===== src/rtl/note_player_poly_if.sv =====
// -----------------------------------------------------------------------------
// note_player_poly_if
//   Bundles the sequencer-facing load/control signals and the codec-facing
//   sample outputs of note_player_poly.
//
//   master : sequencer / codec side (drives load, beat and request strobes)
//   slave  : the note player itself
//
//   Signals
//     play_enable          1 = play/count, 0 = pause
//     load_new_note        one-cycle load strobe
//     load_voice           target voice of the load
//     step_to_load         phase increment
//     duration_to_load     note length in beats
//     wave_to_load         00 square, 01 saw, 10 triangle, 11 silent
//     beat                 one-cycle beat tick
//     generate_next_sample one-cycle sample request
//     sample_out           signed mixed sample
//     new_sample_ready     one-cycle pulse, sample_out valid
//     done_with_note       per-voice one-cycle end-of-note pulse
//     voice_active         per-voice active flag
// -----------------------------------------------------------------------------
interface note_player_poly_if #(
    parameter int VIDX_W = 2,
    parameter int STEP_W = 20,
    parameter int DUR_W  = 6
);
    localparam int VOICES = 2 ** VIDX_W;

    logic                     play_enable;
    logic                     load_new_note;
    logic [VIDX_W-1:0]        load_voice;
    logic [STEP_W-1:0]        step_to_load;
    logic [DUR_W-1:0]         duration_to_load;
    logic [1:0]               wave_to_load;
    logic                     beat;
    logic                     generate_next_sample;
    logic signed [15:0]       sample_out;
    logic                     new_sample_ready;
    logic [VOICES-1:0]        done_with_note;
    logic [VOICES-1:0]        voice_active;

    modport master (
        output play_enable,
        output load_new_note,
        output load_voice,
        output step_to_load,
        output duration_to_load,
        output wave_to_load,
        output beat,
        output generate_next_sample,
        input  sample_out,
        input  new_sample_ready,
        input  done_with_note,
        input  voice_active
    );

    modport slave (
        input  play_enable,
        input  load_new_note,
        input  load_voice,
        input  step_to_load,
        input  duration_to_load,
        input  wave_to_load,
        input  beat,
        input  generate_next_sample,
        output sample_out,
        output new_sample_ready,
        output done_with_note,
        output voice_active
    );
endinterface


===== src/rtl/note_player_poly.sv =====
// -----------------------------------------------------------------------------
// note_player_poly
//   Polyphonic note player. VOICES = 2**VIDX_W independent voices, each with a
//   phase accumulator, a beat-based duration counter and a waveform select.
//   Voices are loaded one at a time through the shared load port; on each
//   enabled sample request all voice waveforms are mixed into one signed
//   16-bit sample.
//
//   Ports
//     clk    : system clock
//     reset  : asynchronous, active-low reset
//     bus    : note_player_poly_if.slave (load port, beat, sample request,
//              sample_out, new_sample_ready, done_with_note, voice_active)
//
//   Build option
//     NOTE_PLAYER_POLY_SAT_EN
//       undefined : each voice is shifted right by VIDX_W, then summed
//                   (cannot overflow).
//       defined   : full-scale voices are summed at 16+VIDX_W bits and
//                   saturated to [-32768, +32767].
//
//   Parameter constraints: PHASE_W >= 17, STEP_W <= PHASE_W. The interface
//   instance must use the same VIDX_W / STEP_W / DUR_W.
//
//   Per-voice state (no shared FSM):
//     active | meaning
//     0      | idle, contributes 0, duration not counted
//     1      | playing, phase advances on requests, duration counts beats
// -----------------------------------------------------------------------------
module note_player_poly #(
    parameter int VIDX_W  = 2,
    parameter int PHASE_W = 20,
    parameter int STEP_W  = 20,
    parameter int DUR_W   = 6
) (
    input  logic                 clk,
    input  logic                 reset,
    note_player_poly_if.slave    bus
);

    localparam int VOICES = 2 ** VIDX_W;
    localparam int ACC_W  = 16 + VIDX_W;

    localparam logic [1:0] WAVE_SQUARE   = 2'b00;
    localparam logic [1:0] WAVE_SAW      = 2'b01;
    localparam logic [1:0] WAVE_TRIANGLE = 2'b10;
    localparam logic [1:0] WAVE_SILENT   = 2'b11;

    // -------------------------------------------------------------------------
    // State
    // -------------------------------------------------------------------------
    logic [PHASE_W-1:0]  phase_q [VOICES];
    logic [PHASE_W-1:0]  phase_d [VOICES];
    logic [STEP_W-1:0]   step_q  [VOICES];
    logic [STEP_W-1:0]   step_d  [VOICES];
    logic [DUR_W-1:0]    dur_q   [VOICES];
    logic [DUR_W-1:0]    dur_d   [VOICES];
    logic [1:0]          wave_q  [VOICES];
    logic [1:0]          wave_d  [VOICES];
    logic [VOICES-1:0]   active_q;
    logic [VOICES-1:0]   active_d;
    logic [VOICES-1:0]   done_q;
    logic [VOICES-1:0]   done_d;
    logic signed [15:0]  sample_q;
    logic signed [15:0]  sample_d;
    logic                ready_q;
    logic                ready_d;

    logic                beat_en;
    logic                gen_en;

    assign beat_en = bus.beat && bus.play_enable;
    assign gen_en  = bus.generate_next_sample && bus.play_enable;

    // -------------------------------------------------------------------------
    // Waveform of one voice from the top 16 phase bits.
    //   saw      : top16 - 32768            == top16 with MSB inverted
    //   triangle : rising  {a,0} - 32768    == {~a[14], a[13:0], 0}
    //              falling 32767 - {a,0}    == {a[14], ~a[13:0], 1}
    // -------------------------------------------------------------------------
    function automatic logic signed [15:0] voice_wave(
        input logic [15:0] top,
        input logic [1:0]  wave
    );
        logic [14:0]        a;
        logic signed [15:0] w;
        a = top[14:0];
        w = '0;
        case (wave)
            WAVE_SQUARE:   w = top[15] ? 16'sh8000 : 16'sh7FFF;
            WAVE_SAW:      w = {~top[15], top[14:0]};
            WAVE_TRIANGLE: w = top[15] ? {a[14], ~a[13:0], 1'b1}
                                       : {~a[14], a[13:0], 1'b0};
            WAVE_SILENT:   w = '0;
            default:       w = '0;
        endcase
        return w;
    endfunction

    // -------------------------------------------------------------------------
    // Per-voice next state. A load to a voice overrides any beat or sample
    // activity on that voice in the same cycle, including a would-be done
    // pulse of the note it aborts.
    // -------------------------------------------------------------------------
    always_comb begin
        phase_d  = phase_q;
        step_d   = step_q;
        dur_d    = dur_q;
        wave_d   = wave_q;
        active_d = active_q;
        done_d   = '0;

        for (int v = 0; v < VOICES; v++) begin
            if (bus.load_new_note && (bus.load_voice == VIDX_W'(v))) begin
                step_d[v]   = bus.step_to_load;
                dur_d[v]    = bus.duration_to_load;
                wave_d[v]   = bus.wave_to_load;
                phase_d[v]  = '0;
                active_d[v] = (bus.duration_to_load != '0);
                done_d[v]   = (bus.duration_to_load == '0);
            end else begin
                if (beat_en && active_q[v]) begin
                    dur_d[v] = dur_q[v] - DUR_W'(1);
                    if (dur_q[v] == DUR_W'(1)) begin
                        active_d[v] = 1'b0;
                        done_d[v]   = 1'b1;
                    end
                end
                if (gen_en && active_q[v]) begin
                    phase_d[v] = phase_q[v] + PHASE_W'(step_q[v]);
                end
            end
        end
    end

    // -------------------------------------------------------------------------
    // Mixer. Evaluated on the post-update phase/wave/active so the registered
    // sample reflects this request's phase advance (1-cycle latency).
    // -------------------------------------------------------------------------
`ifdef NOTE_PLAYER_POLY_SAT_EN
    localparam logic signed [ACC_W-1:0] SAT_MAX = ACC_W'(32767);
    localparam logic signed [ACC_W-1:0] SAT_MIN = -ACC_W'(32768);

    logic signed [ACC_W-1:0] mix_acc;
    logic signed [15:0]      mix_val;

    always_comb begin
        mix_acc = '0;
        for (int v = 0; v < VOICES; v++) begin
            if (active_d[v]) begin
                mix_acc = mix_acc
                        + ACC_W'(voice_wave(phase_d[v][PHASE_W-1 -: 16], wave_d[v]));
            end
        end
        if (mix_acc > SAT_MAX) begin
            mix_val = 16'sh7FFF;
        end else if (mix_acc < SAT_MIN) begin
            mix_val = 16'sh8000;
        end else begin
            mix_val = mix_acc[15:0];
        end
    end
`else
    logic signed [15:0] mix_val;

    always_comb begin
        mix_val = '0;
        for (int v = 0; v < VOICES; v++) begin
            if (active_d[v]) begin
                mix_val = mix_val
                        + (voice_wave(phase_d[v][PHASE_W-1 -: 16], wave_d[v]) >>> VIDX_W);
            end
        end
    end
`endif

    always_comb begin
        sample_d = sample_q;
        ready_d  = gen_en;
        if (gen_en) begin
            sample_d = mix_val;
        end
    end

    // -------------------------------------------------------------------------
    // Registers
    // -------------------------------------------------------------------------
    always_ff @(posedge clk or negedge reset) begin
        if (!reset) begin
            for (int v = 0; v < VOICES; v++) begin
                phase_q[v] <= '0;
                step_q[v]  <= '0;
                dur_q[v]   <= '0;
                wave_q[v]  <= '0;
            end
            active_q <= '0;
            done_q   <= '0;
            sample_q <= '0;
            ready_q  <= 1'b0;
        end else begin
            for (int v = 0; v < VOICES; v++) begin
                phase_q[v] <= phase_d[v];
                step_q[v]  <= step_d[v];
                dur_q[v]   <= dur_d[v];
                wave_q[v]  <= wave_d[v];
            end
            active_q <= active_d;
            done_q   <= done_d;
            sample_q <= sample_d;
            ready_q  <= ready_d;
        end
    end

    assign bus.sample_out       = sample_q;
    assign bus.new_sample_ready = ready_q;
    assign bus.done_with_note   = done_q;
    assign bus.voice_active     = active_q;

endmodule


===== src/flat_wrapper.sv =====
// flat-port wrapper written by rule: the top's interface ports become plain ports
module note_player_poly_flat 
#(
    parameter int VIDX_W  = 2,
    parameter int PHASE_W = 20,
    parameter int STEP_W  = 20,
    parameter int DUR_W   = 6
)
  (clk, reset, bus_play_enable, bus_load_new_note, bus_load_voice, bus_step_to_load, bus_duration_to_load, bus_wave_to_load, bus_beat, bus_generate_next_sample, bus_sample_out, bus_new_sample_ready, bus_done_with_note, bus_voice_active);
  note_player_poly_if #(.VIDX_W(VIDX_W), .STEP_W(STEP_W), .DUR_W(DUR_W)) bus_i ();
  input  logic clk;
  input  logic reset;
  input wire logic [$bits(bus_i.play_enable)-1:0] bus_play_enable;
  input wire logic [$bits(bus_i.load_new_note)-1:0] bus_load_new_note;
  input wire logic [$bits(bus_i.load_voice)-1:0] bus_load_voice;
  input wire logic [$bits(bus_i.step_to_load)-1:0] bus_step_to_load;
  input wire logic [$bits(bus_i.duration_to_load)-1:0] bus_duration_to_load;
  input wire logic [$bits(bus_i.wave_to_load)-1:0] bus_wave_to_load;
  input wire logic [$bits(bus_i.beat)-1:0] bus_beat;
  input wire logic [$bits(bus_i.generate_next_sample)-1:0] bus_generate_next_sample;
  output wire logic [$bits(bus_i.sample_out)-1:0] bus_sample_out;
  output wire logic [$bits(bus_i.new_sample_ready)-1:0] bus_new_sample_ready;
  output wire logic [$bits(bus_i.done_with_note)-1:0] bus_done_with_note;
  output wire logic [$bits(bus_i.voice_active)-1:0] bus_voice_active;
  assign bus_i.play_enable = bus_play_enable;
  assign bus_i.load_new_note = bus_load_new_note;
  assign bus_i.load_voice = bus_load_voice;
  assign bus_i.step_to_load = bus_step_to_load;
  assign bus_i.duration_to_load = bus_duration_to_load;
  assign bus_i.wave_to_load = bus_wave_to_load;
  assign bus_i.beat = bus_beat;
  assign bus_i.generate_next_sample = bus_generate_next_sample;
  assign bus_sample_out = bus_i.sample_out;
  assign bus_new_sample_ready = bus_i.new_sample_ready;
  assign bus_done_with_note = bus_i.done_with_note;
  assign bus_voice_active = bus_i.voice_active;
  note_player_poly #(.VIDX_W(VIDX_W), .PHASE_W(PHASE_W), .STEP_W(STEP_W), .DUR_W(DUR_W)) u_core (.clk(clk), .reset(reset), .bus(bus_i));
endmodule

===== config.mk =====
export PLATFORM = asap7
export DESIGN_NAME = note_player_poly_flat
export DESIGN_NICKNAME = d
export VERILOG_FILES = /design/src/rtl/note_player_poly_if.sv /design/src/rtl/note_player_poly.sv /design/src/flat_wrapper.sv
export SDC_FILE = /design/constraint.sdc
export NUM_CORES = 1
export LEC_CHECK = 0
export BUFFER_PORTS_ARGS = -buffer_cell BUFx2_ASAP7_75t_R
export CAP_MARGIN = 20
export CORE_ASPECT_RATIO = 0.9
export CORE_MARGIN = 1.5
export CORE_UTILIZATION = 50
export CORNER = BC
export DETAILED_ROUTE_END_ITERATION = 7
export PLACE_DENSITY = 0.71
export SLEW_MARGIN = 20
export SYNTH_ARGS = -nofsm -noshare
export SYNTH_HDL_FRONTEND = slang
export SYNTH_SLANG_ARGS = --single-unit

===== constraint.sdc =====
# times in ps, capacitances in fF
create_clock -name clk -period 890 [get_ports clk]
set_input_delay 178 -clock clk [delete_from_list [all_inputs] [get_ports clk]]
set_output_delay 178 -clock clk [all_outputs]
set_load 3 [all_outputs]

; ---- After elaboration in Yosys (flattened, before gate mapping)
; Index checks and enable logic that the tools add are counted.
[word_totals]
regBits = 217
inputBits = 36
out_inout_bits = 25
elab_cells = 158
[op_classes]
addsub = 11
eq_ne = 19
n_mux = 63
n_bitwise = 12
n_reduce_logical = 29
[op_table]
columns = cell, n
row1 = $pmux 16 s4, 4
row2 = $mux 16, 15
row3 = $mux 20, 8
row4 = $add 20x20->20, 4
row5 = $not 14->14, 4
row6 = $add 16x14->16, 3
row7 = $mux 6, 8
row8 = $eq 6x1->1 const B, 4
row9 = $mux 1, 24
row10 = $sub 6x1->6 const B, 4
row11 = $eq 2x2->1 const B, 10
row12 = $reduce_bool 2->1, 8
row13 = $logic_and 1x1->1, 14
row14 = $eq 2x1->1 const B, 5
row15 = $logic_not 2->1, 5
row16 = $mux 2, 4
row17 = $not 1->1, 8
row18 = $logic_not 6->1, 1
row19 = $reduce_bool 6->1, 1

; ---- Logic depth before layout (Yosys ltp)
; Gate-level depths: netlist of the first run.
[depth]
word_depth = 14
mapped_depth = 39
ltp_nobuf = 37

; ---- Least setup slack after synthesis of the first run
; No wires, ideal clock.
[synth_timing]
path_type = input port to flip-flop
from = input bus_play_enable
to = register u_core.sample_q[14], in the netlist u_core.bus.sample_out[14]
setup_time_ps = 14.9
arrival_time_ps = 883.8
t_required_ps = 875.1
path_slack_ps = -8.7
cell_stages = 35
path_buffers = 2
cell_sequence = NAND2x2 -> INVx2 -> AND2x2 -> BUFx3 -> AND2x2 -> BUFx6f -> OA211x2 -> OR3x1 -> AND5x1 -> AOI211x1 -> AO31x2 -> INVx1 -> FAx1 -> XOR2x2 -> AND2x2 -> XNOR2x2 -> FAx1 -> INVx1 -> FAx1 -> FAx1 -> XOR2x2 -> AND2x2 -> XNOR2x2 -> FAx1 -> INVx1 -> OR4x1 -> AO32x1 -> AND4x1 -> OA31x2 -> OA21x2 -> MAJx2 -> MAJx2 -> OR3x1 -> NAND3x1 -> AND4x2
[synth_between]
elab_chain_len = 14
word_cells_on_any_way = 60
classes_between = add/sub (3) / mux (35) / bitwise (12) / reduce/logical (10)
[synth_rtl]
columns = element, line
row1 = start: declaration, flat_wrapper.sv:13  ; input wire logic [$bits(bus_i.play_enable)-1:0] bus_play_enable;
row2 = $logic_and 1x1->1, note_player_poly.sv:73  ; assign gen_en = bus.generate_next_sample && bus.play_enable;
row3 = $logic_and 1x1->1, note_player_poly.sv:129  ; if (gen_en && active_q[v]) begin
row4 = $mux 20, note_player_poly.sv:129
row5 = $mux 20, note_player_poly.sv:114  ; if (bus.load_new_note && (bus.load_voice == VIDX_W'(v))) begin
row6 = $not 14->14 or $not 1->1 (tied branches), "note_player_poly.sv:92, note_player_poly.sv:93"
row7 = $mux 16, note_player_poly.sv:92  ; WAVE_TRIANGLE: w = top[15] ? {a[14], ~a[13:0], 1'b1}
row8 = $pmux 16 s4, note_player_poly.sv:89  ; case (wave)
row9 = $mux 16, note_player_poly.sv:169  ; if (active_d[v]) begin
row10 = $add 16x14->16, note_player_poly.sv:171  ; + (voice_wave(phase_d[v][PHASE_W-1 -: 16], wave_d[v]) >>> VIDX_W);
row11 = $mux 16, note_player_poly.sv:169
row12 = $add 16x14->16, note_player_poly.sv:171
row13 = $mux 16, note_player_poly.sv:169
row14 = $add 16x14->16, note_player_poly.sv:171
row15 = $mux 16, note_player_poly.sv:169
row16 = end signal: assignment, note_player_poly.sv:209  ; sample_q <= sample_d;
row17 = end: declaration, note_player_poly.sv:64  ; logic signed [15:0] sample_q;
; Parallel ways exist; a longest one is shown, timed or not. The select of a mux whose other input is x is not followed.
; A chain may end at the register's enable or synchronous reset.

; ---- Worst setup path after layout of the first run
[layout_timing]
from = input bus_load_voice[0]
to = register u_core.sample_q[14], in the netlist u_core.bus.sample_out[14]
[layout_between]
elab_chain_len = 13
word_cells_on_any_way = 70
classes_between = add/sub (3) / eq/ne (15) / mux (31) / bitwise (12) / reduce/logical (9)
[layout_rtl]
columns = element, line
row1 = start: declaration, flat_wrapper.sv:15  ; input wire logic [$bits(bus_i.load_voice)-1:0] bus_load_voice;
row2 = $eq 2x1->1 or $logic_not 2->1 (tied branches), note_player_poly.sv:114
row3 = $logic_and 1x1->1, note_player_poly.sv:114
row4 = $mux 20, note_player_poly.sv:114
row5 = $not 14->14 or $not 1->1 (tied branches), "note_player_poly.sv:92, note_player_poly.sv:93"
row6 = $mux 16, note_player_poly.sv:92
row7 = $pmux 16 s4, note_player_poly.sv:89
row8 = $mux 16, note_player_poly.sv:169
row9 = $add 16x14->16, note_player_poly.sv:171
row10 = $mux 16, note_player_poly.sv:169
row11 = $add 16x14->16, note_player_poly.sv:171
row12 = $mux 16, note_player_poly.sv:169
row13 = $add 16x14->16, note_player_poly.sv:171
row14 = $mux 16 *, note_player_poly.sv:169
; Mark *: on every way between the ends. The rest lies on a longest branch, timed or not. The select of a mux whose other input is x is not followed.

==> reports/metrics.csv, run 1 <==
metric;value;unit
ir_drop;8.23;mV
grt_pass1_vias;19700;
ys_seq_elements;217;
die_w;29.0;um
cts_root_buf;BUFx8;
synthTopCellsByCount;217 x DFFASRHQNx1, 208 x AO21x1, 191 x AND2x2;
power;0.00431;W
rsz0062_at_grt;false;
grt_overflow;0;
finalSetupTns;0;ps
cts_setup_buffers;0;
cts_hold_buf;0;
slowest_stage;FAx1;
synth-main-ff-cell;DFFASRHQNx1;
hpwl;5610;um
route.detailed.drc;0;
initial_core_util;50.4;%
cts_tree;done;
power_density;13200;nW/um^2
max_cap_violations;0;
yosys.area.top_type;DFFASRHQNx1;
synth.most_common_cell;DFFASRHQNx1;
cp-start-kind;input port;
dr.pass1.iters;4;
postSynthCellCount;2295;
setup_viol;0;
arrival;888;ps
wirelength;7290;um
post_cts_resized;0;
holdPathStages;1;
relSlewSlack;51.2;%
ios;61;
grt_usage;11.1;%
path_buf_inv;9;
max_freq;1190;MHz
crit_path_max_incr_delay;48;ps
holdWs;39.8;ps
holdPathEnd;u_core.bus.sample_out[4];
min-delay-start;u_core.bus.sample_out[4];
layout.cells.non_filler;2752;
outcome;completed;
ys_types;55;
skew;6.74;ps
r2r_end;u_core.bus.sample_out[14];
layout-area-overhead-vs-synth;7.78;%
place_inst;2727;
worstSetupPathType;input port to flop;
nets;2580;
synthTopCellsByArea;DFFASRHQNx1 27%, XNOR2x2 8.7%, AO21x1 6.0%;
cp-end-kind;flop;
syn_area;303;um^2
grt_pass1_wl;10900;um
drive_gt1_share;36.7;%
dieArea;764;um^2
ys_seq_area_share;27.1;%
place.gp.congestion;0.607;
vias;22800;
htree_num_levels;1;
r2r-start;u_core.step_q[67];
drtIter0Drc;601;
leakage;196;nW
routedWlPerCell;2.65;um
path_clk_slew;13;ps
critPathTopFamily;adder cells;
coreArea;602;um^2
die_h;26.4;um
r2r_cells;36;
hold_viol;0;
critPathMaxFanout;22;
clk_path_buf_depth;3;
min_period;840;ps
r2r_slack;67;ps
cp.depth;36;
maxSlewViolCount;0;
synth.yosys.warnings;1;
insertion_delay;67;ps
grt_start_max_net_pins;83;
worst_pin_slew;156;ps
min_period_over_period;94.4;%
hold_class;flop to flop;
io_buffers;60;
synth.top_cell.area_share;27.1;%
critPathMostFrequentCell;FAx1;
via_per_inst;8.27;
cp.required;939;ps
core.rowCount;86;
async_flop_share;100;%
cts_sinks;217;
postRouteAntennaNets;0;
syn_avg_cell_area;0.132;um^2
numCtsBuffers;14;
antenna_cells_inserted;0;
[cell families after synthesis]
kind of cell	Yosys count	synth area share, %
compound gates	645	25.8
xor+xnor	226	12.0
fa+ha+maj	68	3.33
buf+inv	311	6.40
flops	217	27.1
other cells	1	0.0144
simple gates	827	25.4
[metrics by stage]
step | setup slack [ps] | util (%) | area, um^2
5_1_grt | 30.4 | 54.3 | 327
3_3_place_gp | 0.141 | 53.2 | 320
3_5_place_dp | -8.19 | 53.2 | 320
6_report | 50.1 | 54.3 | 327
4_1_cts | 57.7 | 54.3 | 327
2_1_floorplan | 0.350 | - | 313
[where the power goes]
| group | internal, W | switching (W) |
|---|---|---|
| sequential | 0.000508 | 0.000206 |
| clock | 0.000162 | 0.000146 |
| combinational | 0.00174 | 0.00155 |
| total | 0.00241 | 0.00190 |
[layout make-up]
| class | instances | area, um^2 |
|---|---|---|
| Clock buffer | 19 | 5.03 |
| Timing Repair Buffer | 168 | 14.6 |
| Sequential cell | 217 | 82.3 |
| Fill cell | 3143 | 275 |
| Tie cell | 217 | 9.49 |
| Inverter | 144 | 6.43 |
| Clock inverter | 5 | 1.17 |
| Multi-Input combinational cell | 1766 | 202 |
| Tap cell | 216 | 6.30 |
[worst register-to-register path: cells and delay by family, from the launching register on]
kind	cells	stage delay, ps
and+or+nand+nor	10	218
DFF	1	65
xor gates and xnor gates	2	59
AOI/OAI and AO/OA	8	162
buffers and inverters	7	86
adders and majority gates	9	216
[how the worst max path moves through the flow]
stage,from,to
finish,bus_load_voice[0],u_core.bus.sample_out[14]
global route,bus_play_enable,u_core.bus.sample_out[14]
CTS,bus_load_voice[0],u_core.bus.sample_out[14]
detailed placement,bus_load_voice[0],u_core.bus.sample_out[14]
global placement,bus_load_voice[0],u_core.bus.sample_out[14]
floorplan,bus_play_enable,u_core.bus.sample_out[14]
[placed cells by master (no fill, tap or decap), types with 52 or more instances in the layout]
| master | n |
|---|---|
| AND3x1 | 105 |
| AND2x2 | 190 |
| XNOR2x2 | 165 |
| BUFx2 | 60 |
| AO21x1 | 208 |
| OA21x2 | 74 |
| BUFx3 | 99 |
| NAND2x1 | 113 |
| XOR2x2 | 55 |
| OR3x1 | 84 |
| TIEHIx1 | 217 |
| INVx1 | 140 |
| MAJx2 | 52 |
| DFFASRHQNx1 | 217 |
| NOR2x1 | 139 |
| OR2x2 | 63 |
[per-layer routing]
layer	vias to the layer above	global-route usage, %	wire, um
M1	8270	-	-
M2	12800	27.7	2720
M3	1504	22.2	3520
M4	159	2.67	881
M5	0	1.66	172
M6	0	0	0
M7	-	0	0
[registers in the layout, summed over array words and instances, names as in the netlist]
name / cells
u_core.dur_q: 24
u_core.bus.sample_out: 16
u_core.bus.done_with_note: 4
u_core.bus.new_sample_ready: 1
u_core.phase_q: 80
u_core.wave_q: 8
u_core.step_q: 80
u_core.bus.voice_active: 4
Power figures use the tool's default switching activity.
==> run 2: changes to the inputs <==
--- a/config.mk
+++ b/config.mk
@@ -13,6 +13,7 @@
 export CORNER = BC
 export DETAILED_ROUTE_END_ITERATION = 7
 export PLACE_DENSITY = 0.71
+export REMOVE_ABC_BUFFERS = 1
 export SLEW_MARGIN = 20
 export SYNTH_ARGS = -nofsm -noshare
 export SYNTH_HDL_FRONTEND = slang
==> run 2 against run 1 <==
Compared with the run above:
- global-route usage decreased by 0.24 points
- final cell count increased by 0.36%
- wire length decreased by 2.5%
- first-iteration DRC count decreased by 13%
- critical path depth increased by 2
- register-to-register slack improved by 5 ps
- count of clock-buffer cells in the layout increased by 3
- core utilization increased by 0.068 points
- power decreased by 0.44%
- fmax increased by 0.82%
- critical path type unchanged
- largest cell class unchanged
==> reports/metrics.csv, run 2 (synthesis gave the netlist of run 1 again) <==
metric;value;unit;change
outcome;completed;;
worstSetupPathType;input port to flop;;
drtIter0Drc;525;;-13%
fin_util;54.4;%;+0.068 points
grt_pass1_vias;19700;;-0.11%
min_period;833;ps;-6.81 ps
place_inst;2736;;+0.33%
min_period_over_period;93.6;%;-0.77 points
skew;7.17;ps;+0.437 ps
m3WireLength;3480;um;-1.1%
cp-start-kind;input port;;
drive_gt1_share;36.8;%;+0.13 points
dr.pass1.iters;5;;+1
cts_tree;done;;
layout.cells.non_filler;2762;;+0.36%
clk_path_buf_depth;3;;unchanged
rsz0062_at_grt;false;;
core.rowCount;86;;unchanged
die_w;29.0;um;unchanged
leakage;197;nW;+0.51%
hpwl;5470;um;-2.4%
holdWs;39.3;ps;-0.577 ps
critPathMaxFanout;6;;-73%
placed_area;321;um^2;+0.17%
path_clk_slew;19;ps;+6 ps
wl_m2;2660;um;-2.3%
route.detailed.drc;0;;unchanged
insertion_delay;68;ps;about the same
arrival;881;ps;-7 ps
via_per_inst;8.27;;about the same
hold_class;flop to flop;;
routedWlPerCell;2.57;um;-2.9%
htree_num_levels;1;;unchanged
place.gp.congestion;0.603;;-0.66%
power_density;13100;nW/um^2;-0.56%
max_freq;1200;MHz;+0.82%
numCtsBuffers;15;;+1
reg.largest.list;u_core.phase_q (80), u_core.step_q (80), u_core.dur_q (24);;
maxSlewViolCount;0;;unchanged
grt_start_max_net_pins;66;;-20%
nets;2589;;+0.35%
ios;61;;unchanged
cts_setup_buffers;0;;unchanged
cts_root_buf;BUFx8;;
coreArea;602;um^2;unchanged
finalSetupTns;0;ps;unchanged
vias;22800;;+0.40%
layout-area-overhead-vs-synth;7.92;%;
post_cts_resized;0;;unchanged
m4_length;869;um;-1.4%
cp.required;938;ps;about the same
antenna_cells_inserted;0;;unchanged
setup_viol;0;;unchanged
postRouteAntennaNets;0;;unchanged
hold_viol;0;;unchanged
mostFrequentLayoutCells;217 x DFFASRHQNx1, 217 x TIEHIx1, 208 x AO21x1, 191 x AND2x2, 165 x XNOR2x2;;
worst_pin_slew;189;ps;+32.9 ps
crit_path_max_incr_delay;37;ps;-11 ps
die_h;26.4;um;unchanged
fin_area;327;um^2;+0.13%
grt_overflow;0;;unchanged
cp-end-kind;flop;;
cts_hold_buf;0;;unchanged
io_buffers;60;;unchanged
grt_pass1_wl;10800;um;-1.0%
slowest_stage;FAx1;;
dieArea;764;um^2;unchanged
wirelength;7110;um;-2.5%
grt_usage;10.9;%;-0.24 points
cts_sinks;217;;unchanged
relSlewSlack;40.9;%;-10 points
ir_drop;6.43;mV;-22%
initial_core_util;50.4;%;unchanged
max_cap_violations;0;;unchanged
-- run 2: changes by cell type in the layout (fill, tap and decap cells not counted), sizes merged --
cell,before,now
BUF,187,198
CKINVDC,3,1
INV,146,147
-- run 2: cell type report --
cell class | count | area [um^2]
inverter | 144 | 6.40
fill | 3071 | 275
clock buffer | 22 | 5.72
sequential | 217 | 82.3
clock inverter | 4 | 0.656
timing repair buffer | 176 | 14.9
tap | 216 | 6.30
tie | 217 | 9.49
multi-input combinational | 1766 | 202
-- run 2: metrics by stage --
stage | power [W] | worst slack [ps]
4_1_cts | 0.00428 | 60.5
3_3_place_gp | 0.00391 | -4.12
3_5_place_dp | 0.00394 | -4.05
6_report | 0.00429 | 56.9
5_1_grt | 0.00443 | 36.0
2_1_floorplan | 0.00353 | -133
-- run 2: critical path: cells and delay by family --
family                   cells  cell delay [ps]
AND/OR/NAND/NOR             10              203
adder cells (fa/ha/maj)      9              198
AO/OA/AOI/OAI                8              155
buffers and inverters       11              142
-- run 2: path summary, 6_finish.rpt --
check | startpoint | end | slack, ps | cells after the start
worst max register to register | u_core.step_q[67] | u_core.bus.sample_out[14] | 73 | 36
min in group asynchronous | reset | u_core.step_q[74] | 127 | 1
max in group asynchronous | reset | u_core.step_q[27] | 629 | 2
worst max-delay path | bus_load_new_note | u_core.bus.sample_out[14] | 57 | 38
worst min register to register | u_core.bus.sample_out[2] | u_core.bus.sample_out[2] | 39 | 1
worst min-delay path | u_core.bus.sample_out[2] | u_core.bus.sample_out[2] | 39 | 1
-- run 2: layer usage --
layer | vias up | share of wire, % | GRT usage [%]
M7 | - | 0 | 0
M6 | 0 | 0 | 0
M5 | 0 | 1.4 | 1.09
M4 | 96 | 12 | 2.26
M3 | 1521 | 49 | 22.2
M2 | 12900 | 37 | 27.3
M1 | 8290 | - | -
-- run 2: report_power, final --
| group | switching (W) | leakage (nW) | internal, W | total [W] |
|---|---|---|---|---|
| registers | 0.000208 | 24.8 | 0.000508 | 0.000716 |
| clock network | 0.000146 | 5.95 | 0.000182 | 0.000328 |
| logic | 0.00153 | 166 | 0.00172 | 0.00324 |
==> run 3: changes to the inputs <==
--- a/config.mk
+++ b/config.mk
@@ -13,7 +13,6 @@
 export CORNER = BC
 export DETAILED_ROUTE_END_ITERATION = 7
 export PLACE_DENSITY = 0.71
-export REMOVE_ABC_BUFFERS = 1
 export SLEW_MARGIN = 20
 export SYNTH_ARGS = -nofsm -noshare
 export SYNTH_HDL_FRONTEND = slang
==> constraint.sdc (replaced) <==
# times in ps, capacitances in fF
create_clock -name clk -period 890 [get_ports clk]
set_input_delay 133.5 -clock clk [delete_from_list [all_inputs] [get_ports clk]]
set_output_delay 133.5 -clock clk [all_outputs]
set_load 3 [all_outputs]
==> run 3 against run 2 <==
Compared with the run above:
- critical path depth shrank 4
- sequential cell count is the same
- combinational power shrank 2%
- global-route usage grew 0.23 points
- final cell count shrank 2.4%
- worst hold slack gained 0.67 ps
- critical path type is now flop to flop
- critical endpoint unchanged
- largest power group unchanged
==> reports/metrics.csv, run 3 (synthesis gave the netlist of run 1 again) <==
metric;value;unit;change
share_seq_of_total_power;17.1;%;+0.4 points
dr.pass1.iters;4;;-1
layout.cells.non_filler;2697;;-2.4%
rsz0062_at_grt;false;;
grt_overflow;0;;unchanged
die_h;26.4;um;unchanged
r2r-start;u_core.phase_q[68];;
reg.largest.list;u_core.phase_q (80), u_core.step_q (80), u_core.dur_q (24);;
power_density;13000;nW/um^2;-0.55%
io_buffers;60;;unchanged
postRouteAntennaNets;0;;unchanged
antenna_cells_inserted;0;;unchanged
relSlewSlack;18.0;%;-23 points
cts_root_buf;BUFx8;;
internal-power;0.00231;W;-4.1%
ios;61;;unchanged
maxSlewViolCount;0;;unchanged
crit_path_max_incr_delay;67;ps;+30 ps
finalSetupTns;0;ps;unchanged
holdPathStages;1;;unchanged
worstSetupPathType;flop to flop;;
place_inst;2675;;-2.2%
ir_drop;6.62;mV;+2.8%
htree_num_levels;1;;unchanged
cp.required;942;ps;+4 ps
grt_pass1_vias;19200;;-2.8%
coreArea;602;um^2;unchanged
drive_gt1_share;35.2;%;-1.7 points
r2r_cells;34;;-5.6%
hold_viol;0;;unchanged
holdPathEnd;u_core.bus.sample_out[2];;
dieArea;764;um^2;unchanged
drtIter0Drc;742;;+41%
cp-end-kind;flop;;
cts_hold_buf;0;;unchanged
mostFrequentLayoutCells;217 x DFFASRHQNx1, 217 x TIEHIx1, 208 x AO21x1, 191 x AND2x2, 165 x XNOR2x2;;
r2r_end;u_core.bus.sample_out[14];;
cp-start-kind;flop;;
slowest_stage;DFFASRHQNx1;;
arrival;893;ps;+12 ps
p_switching;0.00188;W;-0.23%
wirelength;7300;um;+2.8%
r2r_slack;48;ps;-25 ps
critPathMaxFanout;10;;+4
clkPwrFrac;7.2;%;-0.5 points
post_cts_resized;0;;unchanged
nets;2527;;-2.4%
route.detailed.drc;0;;unchanged
clk_path_buf_depth;3;;unchanged
min_period_over_period;94.6;%;+0.97 points
place.gp.congestion;0.621;;+3.0%
fin_util;53.4;%;-1.0 points
vias;22500;;-1.4%
via_per_inst;8.35;;+1.0%
max_cap_violations;0;;unchanged
grt_start_max_net_pins;92;;+39%
p_sw_share;44.8;%;+0.98 points
worst_pin_slew;262;ps;+73.2 ps
numCtsBuffers;14;;-1
min-delay-start;u_core.bus.sample_out[2];;
grt_pass1_wl;10900;um;+1.0%
path_clk_slew;18;ps;-2 ps
die_w;29.0;um;unchanged
max_freq;1190;MHz;-1.0%
cts_tree;done;;
cts_sinks;217;;unchanged
setup_viol;0;;unchanged
grt_usage;11.1;%;+0.23 points
core.rowCount;86;;unchanged
routedWlPerCell;2.71;um;+5.2%
min_period;842;ps;+8.66 ps
initial_core_util;50.4;%;unchanged
critPathMostFrequentCell;FAx1;;
cts_setup_buffers;0;;unchanged
layout-area-overhead-vs-synth;5.90;%;
power_frac_comb;75.7;%;about the same
hpwl;5540;um;+1.2%
outcome;completed;;
leakage;191;nW;-3.1%
insertion_delay;68;ps;about the same
hold_class;flop to flop;;
skew;7.65;ps;+0.476 ps
[run 3: worst max path at each step]
stage,startpoint,to,slack [ps],depth (start not counted)
floorplan,bus_play_enable,u_core.bus.sample_out[14],36,35
global placement,bus_load_voice[0],u_core.bus.sample_out[14],7,34
detailed placement,bus_load_voice[0],u_core.bus.sample_out[14],0.2,34
CTS,u_core.phase_q[68],u_core.bus.sample_out[14],55,34
global route,u_core.phase_q[68],u_core.bus.sample_out[14],26,34
finish,u_core.phase_q[68],u_core.bus.sample_out[14],48,34
[run 3: layer usage]
layer,global-route usage (%),up-vias,routed length (um)
M3,22.4,1552,3560
M5,1.45,2,140
M1,-,8163,-
M7,0,-,0
M6,0,0,0
M2,27.9,12700,2730
M4,2.32,90,866
[run 3: layout make-up]
cell class	instances	area [um^2]
flip-flops and latches	217	82.3
multi-input cells	1766	202
clock inverters	5	0.933
inverters	144	6.40
well taps	216	6.30
repair buffers	115	9.45
fillers	3034	281
tie cells	217	9.49
clock buffers	17	4.78
[run 3: stage by stage]
stage                     hold slack, ps  total power [W]  instance area (um^2)  setup slack, ps
after detailed placement            40.3          0.00387                   316            0.212
after floorplan                     38.0          0.00362                   313             35.8
after global placement              39.8          0.00383                   316             6.96
final                               39.9          0.00418                   321             48.2
after global routing                41.0          0.00432                   321             26.4
after CTS                           40.5          0.00417                   321             55.4
[run 3: power by group through the flow]
| stage | clock [W] | combinational (W) | sequential [W] |
|---|---|---|---|
| 2_1_floorplan | 0 | 0.00299 | 0.000627 |
| 3_5_place_dp | 0 | 0.00315 | 0.000719 |
| 5_1_grt | 0.000314 | 0.00328 | 0.000726 |
| 3_3_place_gp | 0 | 0.00311 | 0.000717 |
| 4_1_cts | 0.000304 | 0.00315 | 0.000714 |
| 6_report | 0.000300 | 0.00317 | 0.000716 |
[run 3: critical path: cells and delay by family (launching register included)]
family / cells / cell delay (ps)
AND/OR/NAND/NOR: 10 / 225
buffers and inverters: 6 / 77
AO/OA/AOI/OAI: 7 / 145
XOR/XNOR: 2 / 70
flip-flops: 1 / 67
adder cells (fa/ha/maj): 9 / 234
